**src/rtl/dram_pkg.sv**
```systemverilog
`default_nettype none
// ============================================================================
// Module      : dram_pkg
// Description : Shared types and constants for the DRAM responder: FSM state
//               encoding, default processor read latency and latency-counter
//               width.
// Revision    : 1.0  initial release
// ============================================================================
package dram_pkg;

    // Responder FSM states, 3-bit encoding.
    typedef enum logic [2:0] {
        IDLE    = 3'd0,
        WR      = 3'd1,
        RD_WAIT = 3'd2,
        HOST    = 3'd3,
        DONE    = 3'd4
    } state_t;

    // Default processor read latency in cycles (legal range 1..15).
    localparam int DEFAULT_READ_LAT = 2;

    // Width of the read-latency down-counter; holds READ_LAT-1 up to 14.
    localparam int CNT_W = 4;

endpackage : dram_pkg
`default_nettype wire

```
**src/rtl/dram_array.sv**
```systemverilog
`default_nettype none
// ============================================================================
// Module      : dram_array
// Description : Single-port word array with synchronous write and a
//               registered synchronous read (read-before-write on a
//               same-address write edge). Contents are never reset.
// Ports       : clk   - clock, rising edge
//               we    - write enable
//               addr  - word address
//               wdata - write data
//               rdata - registered read data of addr sampled at the last edge
// Revision    : 1.0  initial release
// ============================================================================
module dram_array #(
    parameter int WIDTH      = 8,
    parameter int ADDR_WIDTH = 8
) (
    input  logic                  clk,
    input  logic                  we,
    input  logic [ADDR_WIDTH-1:0] addr,
    input  logic [WIDTH-1:0]      wdata,
    output logic [WIDTH-1:0]      rdata
);

    localparam int DEPTH = 2 ** ADDR_WIDTH;

    logic [WIDTH-1:0] mem [0:DEPTH-1];

    always_ff @(posedge clk) begin
        if (we) begin
            mem[addr] <= wdata;
        end
        rdata <= mem[addr];
    end

endmodule : dram_array
`default_nettype wire

```
**src/rtl/dram_responder.sv**
```systemverilog
`default_nettype none
// ============================================================================
// Module      : dram_responder
// Description : Data-memory responder for the processor DRAM port plus a host
//               load/dump port. Processor reads return after READ_LAT cycles,
//               writes and host accesses take a fixed single cycle. Every
//               access ends with a one-cycle DONE guard state so a request
//               level still high during its completion pulse is not served
//               twice.
// Ports       : Clk, Rst_n            - clock / async active-low reset
//               memREAD, memWRITE     - processor request levels
//               DRAM_addr, DRAM_dataOut - processor address / write data
//               DRAM_dataIn, memDONE  - processor read data / done pulse
//               busy, proto_err       - not-idle flag / sticky R+W error
//               host_req, host_wr, host_addr, host_wdata - host request
//               host_rdata, host_ack  - host read data / ack pulse
// Revision    : 1.0  initial release
// ============================================================================
module dram_responder
    import dram_pkg::*;
#(
    parameter int WIDTH      = 8,
    parameter int ADDR_WIDTH = 8,
    parameter int READ_LAT   = DEFAULT_READ_LAT
) (
    input  logic                  Clk,
    input  logic                  Rst_n,
    input  logic                  memREAD,
    input  logic                  memWRITE,
    input  logic [ADDR_WIDTH-1:0] DRAM_addr,
    input  logic [WIDTH-1:0]      DRAM_dataOut,
    output logic [WIDTH-1:0]      DRAM_dataIn,
    output logic                  memDONE,
    output logic                  busy,
    output logic                  proto_err,
    input  logic                  host_req,
    input  logic                  host_wr,
    input  logic [ADDR_WIDTH-1:0] host_addr,
    input  logic [WIDTH-1:0]      host_wdata,
    output logic [WIDTH-1:0]      host_rdata,
    output logic                  host_ack
);

    // Counter preload: the edge that leaves IDLE is latency cycle 0, so the
    // data edge comes READ_LAT-1 decrements later.
    localparam logic [CNT_W-1:0] CNT_INIT = CNT_W'(READ_LAT - 1);

    state_t                state;
    state_t                state_nxt;
    logic [ADDR_WIDTH-1:0] addr_q;
    logic [WIDTH-1:0]      wdata_q;
    logic                  host_wr_q;
    logic [CNT_W-1:0]      cnt;

    logic                  arr_we;
    logic [ADDR_WIDTH-1:0] arr_addr;
    logic [WIDTH-1:0]      arr_rdata;

    // ------------------------------------------------------------------
    // State register
    // ------------------------------------------------------------------
    always_ff @(posedge Clk or negedge Rst_n) begin
        if (!Rst_n) begin
            state <= IDLE;
        end else begin
            state <= state_nxt;
        end
    end

    // ------------------------------------------------------------------
    // Next state and array port steering
    // ------------------------------------------------------------------
    always_comb begin
        state_nxt = state;
        arr_we    = 1'b0;
        arr_addr  = addr_q;

        case (state)
            IDLE: begin
                // The array is addressed straight from the winning request
                // while idle, so its registered read already holds the word
                // one edge after the sampling edge. This is what lets a
                // READ_LAT of 1 and a 1-cycle host read work.
                if (host_req) begin
                    arr_addr  = host_addr;
                    state_nxt = HOST;
                end else if (memWRITE) begin
                    arr_addr  = DRAM_addr;
                    state_nxt = WR;
                end else if (memREAD) begin
                    arr_addr  = DRAM_addr;
                    state_nxt = RD_WAIT;
                end else begin
                    arr_addr  = DRAM_addr;
                end
            end
            WR: begin
                arr_we    = 1'b1;
                state_nxt = DONE;
            end
            RD_WAIT: begin
                if (cnt == '0) begin
                    state_nxt = DONE;
                end
            end
            HOST: begin
                arr_we    = host_wr_q;
                state_nxt = DONE;
            end
            DONE: begin
                state_nxt = IDLE;
            end
            default: begin
                state_nxt = IDLE;
            end
        endcase
    end

    assign busy = (state != IDLE);

    // ------------------------------------------------------------------
    // Request latches, latency counter and registered outputs
    // ------------------------------------------------------------------
    always_ff @(posedge Clk or negedge Rst_n) begin
        if (!Rst_n) begin
            addr_q      <= '0;
            wdata_q     <= '0;
            host_wr_q   <= 1'b0;
            cnt         <= '0;
            DRAM_dataIn <= '0;
            host_rdata  <= '0;
            memDONE     <= 1'b0;
            host_ack    <= 1'b0;
            proto_err   <= 1'b0;
        end else begin
            memDONE  <= 1'b0;
            host_ack <= 1'b0;

            case (state)
                IDLE: begin
                    if (host_req) begin
                        addr_q    <= host_addr;
                        wdata_q   <= host_wdata;
                        host_wr_q <= host_wr;
                    end else if (memWRITE) begin
                        addr_q  <= DRAM_addr;
                        wdata_q <= DRAM_dataOut;
                        if (memREAD) begin
                            proto_err <= 1'b1;
                        end
                    end else if (memREAD) begin
                        addr_q <= DRAM_addr;
                        cnt    <= CNT_INIT;
                    end
                end
                WR: begin
                    memDONE <= 1'b1;
                end
                RD_WAIT: begin
                    if (cnt == '0) begin
                        DRAM_dataIn <= arr_rdata;
                        memDONE     <= 1'b1;
                    end else begin
                        cnt <= cnt - 1'b1;
                    end
                end
                HOST: begin
                    host_ack <= 1'b1;
                    if (!host_wr_q) begin
                        host_rdata <= arr_rdata;
                    end
                end
                default: begin
                end
            endcase
        end
    end

    // ------------------------------------------------------------------
    // Working data array
    // ------------------------------------------------------------------
    dram_array #(
        .WIDTH      (WIDTH),
        .ADDR_WIDTH (ADDR_WIDTH)
    ) u_array (
        .clk   (Clk),
        .we    (arr_we),
        .addr  (arr_addr),
        .wdata (wdata_q),
        .rdata (arr_rdata)
    );

endmodule : dram_responder
`default_nettype wire

```
**config.mk**
```make
export PLATFORM = asap7
export DESIGN_NAME = dram_responder
export DESIGN_NICKNAME = d
export VERILOG_FILES = /design/src/rtl/dram_pkg.sv /design/src/rtl/dram_array.sv /design/src/rtl/dram_responder.sv
export SDC_FILE = /design/constraint.sdc
export NUM_CORES = 2
export LEC_CHECK = 0
export ABC_AREA = 1
export BUFFER_PORTS_ARGS = -buffer_cell BUFx2_ASAP7_75t_R
export CAP_MARGIN = 20
export CORE_MARGIN = 1
export CORE_UTILIZATION = 45
export CORNER = BC
export DETAILED_ROUTE_END_ITERATION = 7
export PLACE_DENSITY_LB_ADDON = 0.1
export SLEW_MARGIN = 40
export SYNTH_ARGS = -nofsm -noshare
export SYNTH_HDL_FRONTEND = slang
export SYNTH_SLANG_ARGS = --single-unit
```
**constraint.sdc**
```tcl
# times in ps, capacitances in fF
create_clock -name Clk -period 440 [get_ports Clk]
set_input_delay 88 -clock Clk [delete_from_list [all_inputs] [get_ports Clk]]
set_output_delay 88 -clock Clk [all_outputs]
set_load 0.5 [all_outputs]
```
## Word-level counts from Yosys, hierarchy flattened

Memories as Yosys holds them, arrays and structs flattened. A register that Yosys moved wholly into a read port is not among the register bits.
Index checks and enable logic that the tools add are counted.

- Bits in registers: 43
- Bits in writable memories: 2,048
- Input port bits: 38
- Output and inout bits: 20
- Word-level logic and storage cells: 61
- Memories kept: 1

Memory list:

| name | words | bits a word | read ports | clocked after Yosys merged registers in | wr ports | line | RTL |
|---|---|---|---|---|---|---|---|
| u_array.mem | 256 | 8 | 1 | 1 | 1 | dram_array.sv:27 | `logic [WIDTH-1:0] mem [0:DEPTH-1];` |

- Add/sub/neg operators: 1
- Eq/ne operators: 9
- Mux-type cells: 23
- Bitwise logic cells: 2
- Reduce and logical (&&, ||, !) cells: 15

Operators with widths:

| kind | count |
|---|---|
| 8-bit two-way mux | 7 |
| 4-bit two-way mux | 4 |
| 3-bit two-way mux | 4 |
| 2-bit AND reduction | 6 |
| 2-bit != test (second input constant) | 5 |
| 3-bit case mux with 3 select lines | 1 |
| 4-bit case mux with 2 select lines | 1 |
| 3-bit by 2-bit equality test with 1-bit output (second input constant) | 2 |
| 3-bit nonzero test | 2 |
| 5-bit AND reduction | 1 |
| 4-bit logical NOT | 1 |
| 1-bit two-way mux | 4 |
| 4-bit != test (second input constant) | 1 |
| 1-bit case mux with 2 select lines | 2 |
| 4-bit AND reduction | 1 |
| 2-bit nonzero test | 2 |
| 4-bit by 1-bit subtractor with 4-bit output (second input constant) | 1 |
| 3-bit by 1-bit equality test with 1-bit output (second input constant) | 1 |
| 3-bit logical NOT | 1 |
| 1-bit inverter | 2 |
| 2-bit OR reduction | 1 |

## Longest topological paths before layout

- Depth in word-level cells: 4
- Mapped depth: 17
- Mapped depth without buffers: 14

## Modules after synthesis

A second synthesis with hierarchy kept.

- Cells, all modules: 11,770
- Area, all modules: 1,515.766 µm²

Modules (own cells, without submodules):

| module | instances | cells each | area each (µm²) |
|---|---|---|---|
| dram_array | 1 | 11,494 | 1,479.112 |
| dram_responder | 1 | 276 | 36.654 |

## Worst setup path after synthesis

No wires, ideal clock.

- Path type: input-to-reg
- Start: in host_req
- End: mem u_array.mem[129][5]
- Setup time: 15.1 ps
- Arrival: 327.2 ps
- Setup slack: 97.7 ps
- Cell stages on the path: 13
- Buffers on the path: 4
- Cells stage by stage: BUFx2 NAND2x1 NAND2x1 NAND2x1 BUFx4f NAND2x2 OR3x2 NOR2x2 BUFx12f NAND2x2 BUFx3 NAND2x1 OA21x2

- Word-level cells in the longest chain between the ends: 2

Ends and longest elaborated chain:

| element | line | RTL |
|---|---|---|
| start: declaration | dram_responder.sv:36 | `input logic host_req,` |
| 8-bit two-way mux | dram_responder.sv:84 | `if (host_req) begin` |
| 8-bit two-way mux | dram_responder.sv:78 | `case (state)` |
| end: declaration | dram_array.sv:27 |  |

Every way passes these cells.

## Worst setup path after layout

- Start: reg state[1]
- End: reg u_array.rdata[6] (read register of u_array.mem)

- Word-level cells in the longest chain between the ends: 2

Ends and longest elaborated chain:

| element | line | RTL |
|---|---|---|
| start: declaration | dram_responder.sv:48 | `state_t state;` |
| start signal: assignment | dram_responder.sv:66 | `state <= state_nxt;` |
| 3-bit logical NOT | dram_responder.sv:78 |  |
| 8-bit two-way mux | dram_responder.sv:78 |  |
| end: declaration | dram_array.sv:22 | `output logic [WIDTH-1:0] rdata` |

Every way passes these cells.
A chain may end at the register's enable or synchronous reset.

==> results.tsv <==
metric	value	unit
DP Worst Slack	5.87	ps
Starting Density	0.451	
# port buffers	57	
slowest CP cell	DFFASRHQNx1	
DRC	0	
CTS tree	done	
die area	3780	µm²
area grow syn2layout	4.65	%
post-synth cell types	31	
remaining global-route overflow	0	
IO Pins	58	
die height	61.5	µm
r2r setup slk	11	ps
1st-iter DRT viols	1671	
clock sinks	2099	
DR WL/cell	3.33	µm
cts bufs inserted	118	
HP Class	input pin to flip-flop	
Final Skew	12.5	ps
Die W	61.5	µm
Final Non-Filler Cells	12400	
maximum level of the CTS H-tree	3	
WP buf/inv	4	
Total Nets Final	11700	
placed cell area	1590	µm²
status	finished clean	
DPL Wire Length	27.5	mm
Synth Cell Area	1590	µm²
core box area	3530	µm²
Max Buffers Root-to-Sink	4	
routability cong.	0.595	
vias in the first global route	93500	
WS Path Type	flip-flop to flip-flop	
fmax	2330	MHz
Worst setup endpoint	u_array.rdata[6]	
share of cells above drive strength 1	0.185	
crit end category	flip-flop	
Worst R2R Start	state[1]	
CP required	532	ps
cell count of the worst reg-to-reg path	15	
Vias/cell	8.71	
Worst Path Arrival	521	ps
Final setup viols	0	
relative slew slack	0.294	
unrepaired setup endpoints after global routing	false	
slowest cell delay on critical path	56	ps
Crit path max-delay family	simple AND/OR/NAND/NOR gates	
Leak Pwr	1030	nW
Finished Cell Area	1670	µm²
placed insts	12100	
gr usage total	0.128	
vias post-DR	108000	
DR pass1 iterations	5	
syn_area_per_cell	0.133	µm²
Maximum Capacitance Violations	0	
Final min period	429	ps
Primary FF master, synth	DFFHQNx1	
CP Cell Sequence	INVx2 -> NOR2x2 -> BUFx3 -> NAND2x2 -> BUFx3 -> BUFx6f -> AOI21x1 -> OAI21x1 -> AOI21x1 -> NOR2x1 -> AOI21x1 -> NOR2x1 -> AOI21x1 -> NOR2x1 -> NAND2x1	
clock-pin slew on the worst setup and hold paths	15	ps
asr flop ratio synth	0.0205	
critical path fanouts, max	54	
Pins Over Slew Limit	0	
fin crit share	0.975	
most used cell, CP	AOI21x1	
Post-DRT Antenna Nets	0	
CTS root buffer	BUFx16f	
WL final	41.3	mm
setup_tns	0	ps
power density over cell area	27900	nW/µm²
worst setup path start	state[1]	
sequential share of the synthesized area	0.387	
Yosys reg bits	2099	
Final Hold Viols	0	
fill cell count	17100	
Worst Setup Slack, final	11.0	ps
Worst R2R End	u_array.rdata[6]	
Cells after Synth	12000	
logic depth of the worst setup path including buffers	15	
Site Rows	220	
Worst VDD drop	12300	µV
synth warn	1	
post-cts gate resize count	0	
worst-skew pair later-pin latency	104	ps
largest net degree at the start of global routing	59	
Critical Path Start Type	flip-flop	
utilization after layout	0.472	
n_diodes	0	
first-pass GRT wire length	60.0	mm
Least-Margin Pin Slew	226	ps
## through the flow
stage	hold WS, ps	total power [W]
5_1_grt	14.6	0.0480
4_1_cts	1.03	0.0464
6_report	25.5	0.0465
3_5_place_dp	37.4	0.0393
3_3_place_gp	36.8	0.0392
2_1_floorplan	35.4	0.0347
## cell usage in the layout, fill, tap and decap left out, types with 28 or more instances in the layout
cell / Yosys / final
AOI21x1: 2488 / 2488
DFFHQNx1: 2056 / 2056
NOR2x1: 1685 / 1685
NAND2x1: 1100 / 1097
AO21x1: 1070 / 1070
OA21x2: 1032 / 1032
OAI21x1: 1031 / 1031
BUFx3: 207 / 379
BUFx6f: 17 / 179
BUFx24: 0 / 131
BUFx2: 886 / 113
NAND2x2: 94 / 97
NOR2x2: 89 / 89
INVx1: 62 / 54
DFFASRHQNx1: 43 / 43
TIEHIx1: 1 / 43
INVx3: 2 / 28
AND2x2: 28 / 28
## worst min-delay path by stage
stage	from	endpoint	slack, ps	cells past startpoint
CTS	host_addr[4]	addr_q[4]	1	5
finish	host_addr[4]	addr_q[4]	26	5
global route	host_addr[4]	addr_q[4]	15	5
floorplan	cnt[3]	cnt[3]	35	1
detailed placement	cnt[3]	cnt[3]	37	1
global placement	cnt[3]	cnt[3]	37	1
## timing repair
| item | 4_1_cts | 5_1_grt |
|---|---|---|
| hold buffers | 46 | 0 |
| endpoints found under the hold margin | 62 | 0 |
| endpoints found under the setup margin | 0 | 13 |
| setup buffers | 0 | 2 |
## power breakdown
part	internal (W)	leakage, nW	switching (W)	total [W]
sequential	0.0106	261	0.00160	0.0122
clock	0.00454	70.2	0.00280	0.00734
combinational	0.00982	698	0.0172	0.0270
## worst register-to-register path, stage by stage (launching register included)
cell and delay (ps):
DFFASRHQNx1 56, INVx2 20, NOR2x2 19, BUFx3 24, NAND2x2 15, BUFx3 29, BUFx6f 41, AOI21x1 93
OAI21x1 11, AOI21x1 14, NOR2x1 16, AOI21x1 19, NOR2x1 26, AOI21x1 14, NOR2x1 13, NAND2x1 10
## metal layers
metal | wire, µm | GRT usage | vias to the layer above
M2 | 17100 | 0.321 | 62900
M7 | 11 | 0.000291 | -
M6 | 0 | 0 | 2
M5 | 793 | 0.0169 | 2
M3 | 20400 | 0.264 | 4962
M1 | - | - | 39800
M4 | 2970 | 0.0195 | 452
## registers in the layout, indices dropped and copies added, names as in the netlist
signal	cells
DRAM_dataIn	8
addr_q	8
cnt	4
host_ack	1
host_rdata	8
host_wr_q	1
memDONE	1
proto_err	1
state	3
u_array.mem	2048
u_array.rdata	8
wdata_q	8
## synth_stat cells, types with 2 or more instances
| master | number | area share |
|---|---|---|
| AND2x2 | 28 | 0.0015 |
| AND2x4 | 9 | 0.00082 |
| AND3x1 | 10 | 0.00055 |
| AO21x1 | 1070 | 0.059 |
| AOI21x1 | 2488 | 0.18 |
| BUFx12f | 4 | 0.00066 |
| BUFx2 | 886 | 0.041 |
| BUFx3 | 207 | 0.011 |
| BUFx4 | 3 | 0.00019 |
| BUFx5 | 5 | 0.00037 |
| BUFx6f | 17 | 0.0016 |
| DFFASRHQNx1 | 43 | 0.010 |
| DFFHQNx1 | 2056 | 0.38 |
| INVx1 | 62 | 0.0017 |
| INVx2 | 19 | 0.00070 |
| INVx3 | 2 | 0.000092 |
| NAND2x1 | 1100 | 0.060 |
| NAND2x2 | 94 | 0.0086 |
| NOR2x1 | 1685 | 0.093 |
| NOR2x2 | 89 | 0.0081 |
| OA21x2 | 1032 | 0.066 |
| OAI21x1 | 1031 | 0.076 |
| OR3x2 | 2 | 0.00013 |
## cell type report
cell class	count	area, µm²	area share
well taps	662	19.3	0.0116
flip-flops and latches	2099	616	0.370
inverters	85	4.46	0.00268
clock inverters	36	4.05	0.00243
clock buffers	181	65.8	0.0395
tie cells	43	1.88	0.00113
multi-input cells	8642	885	0.531
repair buffers	670	69.8	0.0419
## kinds of logic after synthesis
kind of cell	count (synthesis)	synth area share
AO/OA/AOI/OAI	5623	0.383
AND/OR/NAND/NOR	3019	0.173
flip-flops	2099	0.387
buffers and inverters	1208	0.0574
other	1	0.0000275
No activity file was read; power rests on OpenSTA's default activity.
